==> config.mk <==
export PLATFORM = ihp-sg13g2
export DESIGN_NAME = ascii_glyph_streamer
export DESIGN_NICKNAME = d
export VERILOG_FILES = /design/src/rtl/ascii_glyph_streamer.sv
export SDC_FILE = /design/constraint.sdc
export NUM_CORES = 1
export LEC_CHECK = 0
export BUFFER_PORTS_ARGS = -buffer_cell sg13g2_buf_1
export CORE_UTILIZATION = 43
export CTS_CLUSTER_DIAMETER = 100
export DETAILED_ROUTE_END_ITERATION = 8
export PLACE_DENSITY = 0.73
export SETUP_SLACK_MARGIN = 0.3
export SLEW_MARGIN = 20
export SYNTH_ARGS = -nofsm -noshare
export SYNTH_HDL_FRONTEND = slang
export SYNTH_SLANG_ARGS = --single-unit
==> constraint.sdc <==
create_clock -name clk -period 1.7 [get_ports clk]
set_clock_uncertainty 0.1 [all_clocks]
set_input_delay 0.34 -clock clk [delete_from_list [all_inputs] [get_ports clk]]
set_output_delay 0.34 -clock clk [all_outputs]
set_load 0.01 [all_outputs]
==> src/rtl/ascii_glyph_streamer.sv <==
// Glyph ROM reader: accepts ASCII characters, fetches the 8x8 glyph and streams it
// as 8 column bytes, tracking line position and expanding LF into blank padding.
module ascii_glyph_streamer #(
    parameter int CHARS_PER_LINE = 16
) (
    input  logic        clk,
    input  logic        rst_n,
    input  logic [7:0]  char_in,
    input  logic        char_valid,
    input  logic        char_inv,
    output logic        char_ready,
    output logic [7:0]  rom_addr,
    input  logic [63:0] rom_data,
    output logic [7:0]  col_data,
    output logic        col_valid,
    input  logic        col_ready,
    output logic        col_last,
    output logic        line_last,
    output logic        busy
);

    localparam int POS_W = $clog2(CHARS_PER_LINE);
    localparam logic [POS_W-1:0] LAST_POS = POS_W'(CHARS_PER_LINE - 1);

    typedef enum logic [1:0] {S_IDLE, S_LOAD, S_SEND} state_t;

    state_t             state_q, state_d;
    logic [7:0]         rom_addr_q, rom_addr_d;
    logic [63:0]        shreg_q, shreg_d;
    logic [2:0]         col_idx_q, col_idx_d;
    logic [POS_W-1:0]   char_pos_q, char_pos_d;
    logic               pad_q, pad_d;
    logic               inv_q, inv_d;

    logic at_eol, pad_more, glyph_done, accept;

    // LF padding keeps emitting blank glyphs until the glyph at the last line position.
    assign at_eol     = (char_pos_q == LAST_POS);
    assign pad_more   = pad_q & ~at_eol;
    assign glyph_done = (state_q == S_SEND) & (col_idx_q == 3'd7) & col_ready;
    assign char_ready = (state_q == S_IDLE) | (glyph_done & ~pad_more);
    assign accept     = char_valid & char_ready;

    always_comb begin
        state_d    = state_q;
        rom_addr_d = rom_addr_q;
        shreg_d    = shreg_q;
        col_idx_d  = col_idx_q;
        char_pos_d = char_pos_q;
        pad_d      = pad_q;
        inv_d      = inv_q;
        case (state_q)
            S_IDLE: ;
            S_LOAD: begin
                shreg_d   = (pad_q ? 64'h0 : rom_data) ^ {64{inv_q}};
                col_idx_d = 3'd0;
                state_d   = S_SEND;
            end
            S_SEND: begin
                if (col_ready) begin
                    shreg_d   = {shreg_q[55:0], 8'h00};
                    col_idx_d = col_idx_q + 3'd1;
                    if (col_idx_q == 3'd7) begin
                        char_pos_d = at_eol ? '0 : char_pos_q + POS_W'(1);
                        if (pad_more) begin
                            state_d = S_LOAD;
                        end else begin
                            pad_d   = 1'b0;
                            state_d = S_IDLE;
                        end
                    end
                end
            end
            default: state_d = S_IDLE;
        endcase
        // A new character may be taken in the same cycle the previous glyph finishes.
        if (accept) begin
            inv_d   = char_inv;
            state_d = S_LOAD;
            if (char_in == 8'h0A)
                pad_d = 1'b1;
            else
                rom_addr_d = (char_in > 8'h7F) ? 8'h7F : {1'b0, char_in[6:0]};
        end
    end

    always_ff @(posedge clk) begin
        if (!rst_n) begin
            state_q    <= S_IDLE;
            rom_addr_q <= 8'h00;
            shreg_q    <= 64'h0;
            col_idx_q  <= 3'd0;
            char_pos_q <= '0;
            pad_q      <= 1'b0;
            inv_q      <= 1'b0;
        end else begin
            state_q    <= state_d;
            rom_addr_q <= rom_addr_d;
            shreg_q    <= shreg_d;
            col_idx_q  <= col_idx_d;
            char_pos_q <= char_pos_d;
            pad_q      <= pad_d;
            inv_q      <= inv_d;
        end
    end

    assign rom_addr  = rom_addr_q;
    assign col_valid = (state_q == S_SEND);
    assign col_data  = shreg_q[63:56];
    assign col_last  = col_valid & (col_idx_q == 3'd7);
    assign line_last = col_last & at_eol;
    assign busy      = (state_q != S_IDLE);

endmodule

==> results of run 1 <==
[cell type report]
| cell class | instances | area (um^2) |
|---|---|---|
| clock inverters | 14 | 76.20 |
| tie cells | 83 | 602.4 |
| clock buffers | 17 | 749.3 |
| flip-flops and latches | 82 | 4035 |
| multi-input cells | 403 | 4248 |
| fillers | 1144 | 8838 |
| inverters | 32 | 174.2 |
| repair buffers | 190 | 1484 |
[sequential cells by signal, indices dropped and copies added, names as in the netlist]
signal      cells
char_pos_q      4
col_idx_q       3
inv_q           1
pad_q           1
rom_addr        7
shreg_q        64
state_q         2
[worst paths after layout]
check / endpoint / slack [ns] / cells after the start
max: char_ready / 0.27 / 5
min: inv_q$_SDFFE_PN0P_ / 0.13 / 3
max reg2reg: shreg_q[40]$_SDFFE_PN0P_ / 0.38 / 9
min reg2reg: shreg_q[59]$_SDFFE_PN0P_ / 0.20 / 2
[kinds of logic (layout without fill, tap and decap cells)]
kind of cell / after synthesis / count (layout) / share of synthesized area, %
flops: 82 / 82 / 44.59
other cells: 2 / 83 / 0.1611
compound gates: 135 / 135 / 17.07
simple gates: 198 / 198 / 18.57
buf+inv: 97 / 253 / 8.338
xor+xnor: 70 / 70 / 11.28
[through the flow]
stage	setup WS (ns)	area (um^2)	power (mW)
2_1_floorplan	0.3732	9598	3.256
3_3_place_gp	0.2826	10330	3.408
3_5_place_dp	0.2116	10330	3.430
4_1_cts	0.2746	11220	5.520
5_1_grt	0.1724	11370	5.700
6_report	0.2744	11370	5.512
[worst register-to-register path: cells and delay by family, from the launching register on]
family	cells	stage delay (ns)
AND/OR/NAND/NOR	4	0.39
AO/OA/AOI/OAI	1	0.08
buffers and inverters	4	0.40
flip-flops	1	0.22
[cells in the final DEF, fill, tap and decap left out]
cell type | netlist | layout
nand2_2 | 0 | 1
buf_1 | 43 | 164
xnor2_1 | 67 | 67
nand4_1 | 3 | 3
nor4_2 | 1 | 1
nor2b_2 | 0 | 1
nor3_2 | 0 | 1
a22oi_1 | 29 | 29
nand2b_2 | 1 | 1
xor2_1 | 3 | 3
and2_1 | 4 | 4
dfrbpq_2 | 0 | 10
nand2b_1 | 13 | 13
tiehi | 1 | 82
nand2_1 | 43 | 42
a21o_1 | 21 | 20
a21oi_1 | 17 | 17
dfrbpq_1 | 82 | 72
buf_2 | 15 | 17
o21ai_1 | 34 | 34
nor3_1 | 8 | 7
or2_1 | 1 | 1
a221oi_1 | 34 | 34
nand3_1 | 10 | 10
buf_4 | 4 | 8
nor2_2 | 2 | 3
tielo | 1 | 1
buf_8 | 3 | 2
inv_1 | 32 | 46
or4_1 | 1 | 1
and3_1 | 1 | 1
buf_16 | 0 | 16
nor2b_1 | 57 | 56
and4_1 | 1 | 1
a21o_2 | 0 | 1
nor4_1 | 2 | 2
nor2_1 | 50 | 49
[metal layers]
metal	wire length [um]	share of wire (%)	track usage [%]
Metal2	10200	53	20.40
Metal3	8428	44	12.82
Metal4	542	2.8	0
Metal5	0	0	0
[timing repair]
| action | in CTS | in global routing |
|---|---|---|
| setup endpoints to repair | 49 | 67 |
| hold endpoints to repair | 0 | 0 |
| pin swaps | 3 | 8 |
| setup buffers | 4 | 9 |
| resized for setup | 17 | 23 |
[where the power goes]
| part | switching (mW) | total, mW | internal, mW |
|---|---|---|---|
| sequential | 0.0476 | 2.84 | 2.79 |
| clock | 0.641 | 2.07 | 1.43 |
| combinational | 0.343 | 0.603 | 0.261 |
| total | 1.03 | 5.51 | 4.48 |
==> results by group, run 1 <==
Worst setup path
  • Worst EP arrival: 0.99 ns
  • Setup crit end kind: primary output
  • Crit path max fanout: 5
  • Critical path, cell by cell: nand4_1 > and2_1 > nand2b_1 > nand2_1 > buf_2
  • Slowest CP cell: dfrbpq_2
  • CP Launch Type: flop
  • Setup crit start: char_pos_q[1]$_SDFFE_PN0P_
  • Worst EP required: approximately 1.3 ns
  • CP peak stage delay: ~0.21 ns
  • Crit Path Class: flop to primary output
  • FF-to-FF Start: state_q[0]$_SDFFE_PN0P_
  • Family with the most delay on the worst path: simple AND/OR/NAND/NOR gates
  • WP buf/inv: 1

Route
  • Routed via count: 4511
  • Total Wirelength: approximately 19000 um
  • Pre-antenna DRT Iters: 4
  • Initial DRC Count: slightly below 300
  • Post-DR wirelength/cell: roughly 23 um
  • Routed vias/inst: 5.495
  • Final ANT Viol Nets: 0
  • Drc violations: 0

Floorplanning
  • Core area: 0.02021 mm^2
  • Ports: a little under 100
  • Die area: between 0.03 and 0.04 mm^2
  • Row count: 37
  • Die W: ~180 um
  • Die Ht: 179.8 um
  • TAP cells: 0
  • Initial Util: 44.59%

Outcome
  • Status: finished with violations
  • Violated checks: fanout limit

Clocking
  • # H-tree levels: 4
  • CTS Buf Count: 17
  • Hold buffer count at cts: 0
  • Reg clk slew, reported paths: roughly 0.03 ns
  • Clock sink total: between 80 and 90
  • CTS tree: done
  • Clock Latency Late Sink: about 0.30 ns
  • CTS max path bufs: 2
  • Root Buffer: buf_8

Synth
  • Syn Area/Cell: about 15 um^2
  • Commonest cells in the netlist: dfrbpq_1, xnor2_1, nor2b_1, nor2_1
  • Register area share after synthesis: between 40% and 50%
  • Post-synth top area cell: dfrbpq_1
  • Netlist cell types: 31
  • Syn. warnings: 1
  • Synth Instances: about 580
  • Synth area leaders: dfrbpq_1, xnor2_1, nor2b_1, a221oi_1, nor2_1
  • Most frequent cell after synthesis: dfrbpq_1
  • Top-area cell type share of the netlist area: about 45%
  • Mapped Area: approximately 0.0090 mm^2
  • #FFs+latches synth: between 80 and 90
  • Post-synth top flop: dfrbpq_1

Timing
  • Hold Fails Final Rpt: 0
  • Setup violations, final: 0
  • Fmax: 0.7014 GHz
  • RSZ-0062 raised after global routing: true
  • Max-fanout violation count: 1
  • Setup TNS: 0 ns
  • Worst slew pin tran: between 0.3 and 0.4 ns
  • Final period util: roughly 84%
  • Fin crit period: 1.426 ns
  • Final slew viol count: 0
  • Hold slack final: roughly 0.13 ns
  • Max transition margin: 87.13%

Power and ir drop
  • Leak Pwr: roughly 610 nW
  • Maximum vdd ir drop: between 20 and 25 mV
  • Power Density: 484.8 mW/mm^2

Global routing
  • Vias in the first global route: roughly 4600
  • Largest net degree at the start of global routing: 17
  • GRT Overall Usage: roughly 8.1%
  • First-pass GRT wire length: 29790 um
  • Grt ovf: 0
  • Antenna violations before repair: 0

Final layout
  • Layout net count: approximately 890
  • Finished Core Util: a little under three fifths
  • Synth-to-Final Area Change: 26.18%
  • Post-route insts no fill: between 800 and 900
  • Diodes inserted: 0
  • Fraction of layout cells with a size suffix above 1: 7.552%

Hold path
  • Path type of the worst min-delay path: primary input to flop
  • Min-delay src: char_inv

Placement
  • Placer Congestion: between 0.5 and 0.6
  • DP HPWL: 15510 um
  • Number of cells after detailed placement: 777
  • Number of port buffers: 96

Run
  • Max Cap Viol: 0
Note: power is estimated with default switching activity, not from simulation.
==> inputs of run 2 (changes only) <==
--- a/config.mk
+++ b/config.mk
@@ -5,11 +5,12 @@
 export SDC_FILE = /design/constraint.sdc
 export NUM_CORES = 1
 export LEC_CHECK = 0
+export ABC_AREA = 1
 export BUFFER_PORTS_ARGS = -buffer_cell sg13g2_buf_1
 export CORE_UTILIZATION = 43
 export CTS_CLUSTER_DIAMETER = 100
 export DETAILED_ROUTE_END_ITERATION = 8
-export PLACE_DENSITY = 0.73
+export PLACE_DENSITY = 0.75
 export SETUP_SLACK_MARGIN = 0.3
 export SLEW_MARGIN = 20
 export SYNTH_ARGS = -nofsm -noshare
==> constraint.sdc (replaced) <==
create_clock -name clk -period 1.2 [get_ports clk]
set_clock_uncertainty 0.1 [all_clocks]
set_input_delay 0.24 -clock clk [delete_from_list [all_inputs] [get_ports clk]]
set_output_delay 0.24 -clock clk [all_outputs]
set_load 0.01 [all_outputs]
==> results by group, run 2 <==
Outcome
  • Status: finished with violations
  • Violated checks: fanout limit, setup timing

Final layout
  • Commonest cells after routing, fill and taps aside: buf_1, o21ai_1, nand2_1
  • Finished Core Util: 70.26%
  • Layout net count: 1026
  • Synth-to-Final Area Change: 57.36%
  • Most common cell after layout, fill and taps aside: buf_1
  • Finished Cell Area: between 0.01 and 0.015 mm^2
  • Largest register FFs: 64
  • Largest Register: shreg_q
  • Fill cells: 851
  • Diodes inserted: 0
  • Post-route insts no fill: ~960
  • Fraction of layout cells with a size suffix above 1: 25.91%
  • Footprint of the multi-input gates: roughly 0.0047 mm^2
  • Reg area: a little over 0.004 mm^2

Clocking
  • Reg clk slew, reported paths: around 0.030 ns
  • CTS max path bufs: 2
  • CTS Buf Count: 17
  • CTS tree: done
  • Clock Latency Late Sink: between 0.2 and 0.3 ns
  • Clock sink total: 82
  • # H-tree levels: 4
  • Root Buffer: buf_8

Timing
  • Hold Fails Final Rpt: 0
  • Final slew viol count: 0
  • RSZ-0062 raised after global routing: true
  • Setup TNS: -6.602 ns
  • Max transition margin: approximately nine tenths
  • Fmax: a little over 0.7 GHz
  • Final period util: 114.5%
  • Fin worst setup slack: -0.1737 ns
  • Worst slew pin tran: around 0.23 ns
  • Fin crit period: 1.374 ns
  • Setup violations, final: 75
  • Hold slack final: around 0.028 ns
  • Max-fanout violation count: 1

Synth
  • Post-synthesis mux area share: 0%
  • Post-synth top flop: dfrbpq_1
  • Register area share after synthesis: about 45%
  • Synth Instances: between 600 and 700
  • Syn Area/Cell: about 14 um^2
  • Netlist cell types: 27
  • Simple-gate area share of the yosys netlist: roughly 17%
  • Most frequent cell after synthesis: a21oi_1
  • XOR/XNOR share of the synthesized area: ~5.5%
  • Syn. warnings: 1
  • #FFs+latches synth: between 80 and 90
  • Commonest cells in the netlist: a21oi_1, nand2_1, o21ai_1, dfrbpq_1, buf_1
  • Compound-cell area share of the yosys netlist: about a quarter
  • Synth area leaders: dfrbpq_1, a21oi_1, o21ai_1, nand2_1, xnor2_1
  • Top-area cell type share of the netlist area: 44.67%
  • Post-synth top area cell: dfrbpq_1
  • Largest family of logic cells by synthesized area: compound AO/OA/AOI/OAI gates
  • Mapped Area: ~0.009 mm^2

Route
  • Pre-antenna DRT Iters: 5
  • Initial DRC Count: roughly 400
  • Final ANT Viol Nets: 0
  • Routed vias/inst: slightly below 6
  • Routed via count: 5559
  • Post-DR wirelength/cell: approximately 25 um
  • Drc violations: 0
  • Total Wirelength: 23930 um

Worst setup path
  • Most frequent CP cell: buf_1
  • Slowest CP cell: dfrbpq_1
  • Worst EP required: 1.25 ns
  • Family with the most delay on the worst path: simple AND/OR/NAND/NOR gates
  • Crit Path Class: flop to flop
  • Flop2flop setup slack: -0.17 ns
  • Critical Path Stages: 10
  • FF-to-FF Start: col_idx_q[2]$_SDFFE_PN0P_
  • Worst R2R End: pad_q$_SDFF_PN0_
  • Critical path, cell by cell: nand3_1 > nor3_2 > nand2_2 > buf_1 > buf_1 > buf_1 > buf_1 > a21oi_2 > nand3b_1 > o21ai_1
  • WP buf/inv: 4
  • Setup crit end kind: flop
  • CP peak stage delay: 0.20 ns
  • Worst EP arrival: about 1.4 ns
  • Reg2Reg Depth: 10
  • Setup crit start: col_idx_q[2]$_SDFFE_PN0P_
  • Crit path max fanout: 2
  • CP endpoint: pad_q$_SDFF_PN0_
  • CP Launch Type: flop

Floorplanning
  • TAP cells: 0
  • Die Ht: approximately 180 um
  • Initial Util: ~45%
  • Row count: 37
  • Die area: around 0.032 mm^2
  • Die W: about 180 um
  • Ports: a little under 100
  • Core area: ~0.020 mm^2

Global routing
  • GRT Overall Usage: roughly 8.5%
  • GR Util Metal3: between 10% and 20%
  • GR Layer Usage Metal2: a little under a quarter
  • GR Layer Usage Metal4: less than 1%
  • Largest net degree at the start of global routing: 17
  • Vias in the first global route: between 5000 and 6000
  • Grt ovf: 0
  • Antenna violations before repair: 0
  • Layer with the highest usage: Metal2
  • First-pass GRT wire length: ~32000 um

Power and ir drop
  • Net Sw Frac: around a fifth
  • Maximum vdd ir drop: about 12 mV
  • P_sw: about 1.7 mW
  • Total power: 8.590 mW
  • Pint: 6.863 mW
  • Sequential share of power: 47.2%
  • Combinational Power Share: approximately 19%
  • Power Density: slightly above 600 mW/mm^2
  • Leak Pwr: 519.7 nW
  • Clk pwr share: 34.2%

Run
  • Max Cap Viol: 0

Placement
  • Number of port buffers: 96
  • Placed Area: 0.01109 mm^2
  • Placer Congestion: ~0.5
  • DP HPWL: around 16000 um
  • Number of cells after detailed placement: 848
  • Dpl ws: -0.02621 ns

Hold path
  • Path type of the worst min-delay path: primary input to flop
-- run 2: cell count changes after synthesis, moves of 7 or more --
cell	before	now
inv_1	32	12
nor2b_2	0	7
xnor2_1	67	34
nor2_1	50	17
a22oi_1	29	0
o21ai_1	34	112
nand2_1	43	113
nor2b_1	57	1
a21oi_1	17	116
nand2b_1	13	3
a221oi_1	34	0
nand3b_1	0	9
-- run 2: power groups by stage --
stage	Sequential [mW]	Clock (mW)	Combinational, mW
floorplan	4.05	0	0.803
global placement	4.08	0	0.978
detailed placement	4.08	0	1.02
CTS	4.05	2.96	1.15
global route	4.07	3.06	1.70
finish	4.06	2.94	1.59
-- run 2: cell type report --
type	count	share of cell area, %
timing repair buffer	290	27.05
clock buffer	17	5.296
tie	83	4.257
sequential	82	28.53
multi-input combinational	462	33.52
clock inverter	14	0.5385
inverter	13	0.8078
-- run 2: what timing repair did --
action | 4_1_cts | 5_1_grt
pin swaps | 7 | 34
gates cloned | 0 | 0
gates resized for setup | 84 | 126
hold buffers | 0 | 0
setup endpoints to repair | 102 | 102
setup buffers | 35 | 47
-- run 2: tightest hold or removal path, stage by stage --
cell     delay [ns]
buf_1          0.06
nand2_2        0.04
a21oi_2        0.04
-- run 2: layer usage --
metal,up-vias,wire (um)
Metal4,4,1782
Metal2,2515,13370
Metal3,274,8773
Metal1,2766,-
Metal5,-,8
-- run 2: worst min-delay path by stage --
stage	endpoint	from	depth (start not counted)	slack (ns)
CTS	inv_q$_SDFFE_PN0P_	char_inv	3	0.009
floorplan	col_idx_q[2]$_SDFFE_PN0P_	col_idx_q[2]$_SDFFE_PN0P_	2	0.17
global placement	col_idx_q[2]$_SDFFE_PN0P_	col_idx_q[2]$_SDFFE_PN0P_	2	0.18
detailed placement	col_idx_q[0]$_SDFFE_PN0P_	col_idx_q[0]$_SDFFE_PN0P_	1	0.19
global route	inv_q$_SDFFE_PN0P_	char_inv	3	0.02
finish	inv_q$_SDFFE_PN0P_	char_inv	3	0.03
-- run 2: cells by family (layout without fill, tap and decap cells) --
group,count (synthesis),in the layout
AOI/OAI and AO/OA,244,244
and+or+nand+nor,184,184
DFF,82,82
buffers and inverters,80,334
xor gates and xnor gates,34,34
other,2,83
==> inputs of run 3 (changes only) <==
--- a/config.mk
+++ b/config.mk
@@ -7,10 +7,10 @@
 export LEC_CHECK = 0
 export ABC_AREA = 1
 export BUFFER_PORTS_ARGS = -buffer_cell sg13g2_buf_1
-export CORE_UTILIZATION = 43
+export CORE_UTILIZATION = 45
 export CTS_CLUSTER_DIAMETER = 100
 export DETAILED_ROUTE_END_ITERATION = 8
-export PLACE_DENSITY = 0.75
+export PLACE_DENSITY = 0.78
 export SETUP_SLACK_MARGIN = 0.3
 export SLEW_MARGIN = 20
 export SYNTH_ARGS = -nofsm -noshare
==> results by group, run 3 (synthesis results as in run 2) <==
Worst setup path
  • Crit path max fanout: 3
  • CP Launch Type: flop
  • Setup crit end kind: flop
  • Crit Path Class: flop to flop
  • Worst EP required: approximately 1.3 ns
  • Worst EP arrival: 1.52 ns

Final layout
  • Synth-to-Final Area Change: 57.28%
  • Diodes inserted: 0
  • Most common cell after layout, fill and taps aside: buf_1
  • Fraction of layout cells with a size suffix above 1: approximately a quarter
  • Commonest cells after routing, fill and taps aside: buf_1, o21ai_1, nand2_1
  • Reg area: 0.004032 mm^2
  • Layout net count: around 1000
  • Fill cells: 790
  • Footprint of the multi-input gates: approximately 0.0047 mm^2
  • Largest register FFs: 64
  • Largest Register: shreg_q

Route
  • Routed via count: 5404
  • Total Wirelength: between 20000 and 25000 um
  • Pre-antenna DRT Iters: 4
  • Drc violations: 0
  • Final ANT Viol Nets: 0
  • Post-DR wirelength/cell: between 20 and 30 um
  • Routed vias/inst: 5.700
  • Initial DRC Count: approximately 370

Timing
  • Setup violations, final: just under 80
  • RSZ-0062 raised after global routing: true
  • Hold Fails Final Rpt: 0
  • Fin crit period: about 1.5 ns
  • Fin worst setup slack: -0.2602 ns
  • Worst slew pin tran: about 0.23 ns
  • Max-fanout violation count: 1
  • Final period util: 121.7%
  • Final slew viol count: 0
  • Fmax: just under 0.7 GHz
  • Max transition margin: around 90%
  • Hold slack final: 0.05857 ns

Floorplanning
  • Row count: 37
  • TAP cells: 0
  • Core area: 0.01967 mm^2
  • Die W: about 180 um
  • Initial Util: ~46%
  • Die area: roughly 0.031 mm^2
  • Die Ht: roughly 180 um
  • Ports: 98

Clocking
  • # H-tree levels: 4
  • CTS tree: done
  • Clock Latency Late Sink: 0.29 ns
  • Reg clk slew, reported paths: around 0.030 ns
  • Clock sink total: 82
  • Root Buffer: buf_8
  • CTS Buf Count: 17
  • CTS max path bufs: 2

Placement
  • Number of port buffers: 96
  • DP HPWL: about 15000 um
  • Dpl ws: -0.01762 ns
  • Placer Congestion: approximately 0.49

Outcome
  • Violated checks: fanout limit, setup timing
  • Status: finished with violations

Global routing
  • Grt ovf: 0
  • First-pass GRT wire length: roughly 30000 um
  • Antenna violations before repair: 0
  • GRT Overall Usage: 8.484%
  • Largest net degree at the start of global routing: 17
  • Vias in the first global route: roughly 5000

Run
  • Max Cap Viol: 0

Power and ir drop
  • Maximum vdd ir drop: ~27 mV
  • Leak Pwr: ~500 nW
  • Power Density: about 610 mW/mm^2

Hold path
  • Path type of the worst min-delay path: primary input to flop
-- run 3: stage by stage --
step | TNS [ns] | utilization [%] | cells | instance area (um^2) | total power, mW
after floorplan | 0 | - | 707 | 10270 | 4.856
after global placement | -0.03416 | 55.91 | 842 | 11000 | 5.040
after detailed placement | -0.04989 | 55.91 | 842 | 11000 | 5.059
after CTS | -5.959 | 63.66 | 912 | 12520 | 8.154
after global routing | -13.82 | 71.90 | 948 | 14140 | 8.894
final | -9.220 | 71.90 | 948 | 14140 | 8.644
-- run 3: path summary, 6_finish.rpt --
path / from / endpoint / slack [ns] / depth (start not counted)
setup / recovery: col_idx_q[2]$_SDFFE_PN0P_ / char_pos_q[1]$_SDFFE_PN0P_ / -0.26 / 11
hold / removal: char_inv / inv_q$_SDFFE_PN0P_ / 0.06 / 3
setup reg to reg: col_idx_q[2]$_SDFFE_PN0P_ / char_pos_q[1]$_SDFFE_PN0P_ / -0.26 / 11
hold reg to reg: shreg_q[42]$_SDFFE_PN0P_ / shreg_q[42]$_SDFFE_PN0P_ / 0.21 / 2
-- run 3: worst max-delay path, stage by stage, from the launching register on --
cell and delay [ns]:
dfrbpq_1 0.20, nand3_1 0.13, buf_1 0.11, nor3_2 0.09, buf_1 0.09, buf_1 0.07
buf_1 0.07, buf_1 0.08, buf_2 0.11, and2_1 0.13, nor2_1 0.08, nor3_2 0.09
-- run 3: power by group --
group / switching, mW / internal [mW]
Combinational: 0.733 / 0.881
Sequential: 0.0845 / 3.97
Clock: 0.946 / 2.03
Total: 1.76 / 6.88
-- run 3: area by class of cell --
cell class,instances,area share [%]
Multi-Input combinational cell,462,33.21
Clock inverter,14,0.5388
Tie cell,83,4.259
Timing Repair Buffer,277,27.25
Clock buffer,17,5.298
Inverter,13,0.9365
Sequential cell,82,28.51
-- run 3: per-layer routing --
metal   vias to the layer above  GRT usage (%)  wire [um]
Metal1                     2738              -          -
Metal2                     2460          22.82      13590
Metal3                      206          12.14       8854
Metal4                        0         0.2041       1539
Metal5                        -              0          0
-- run 3: what timing repair did --
action | in CTS | in global routing
setup buffers | 39 | 36
pin swaps | 12 | 31
endpoints found under the setup margin | 102 | 102
resized for setup | 79 | 131
hold buffers | 0 | 0
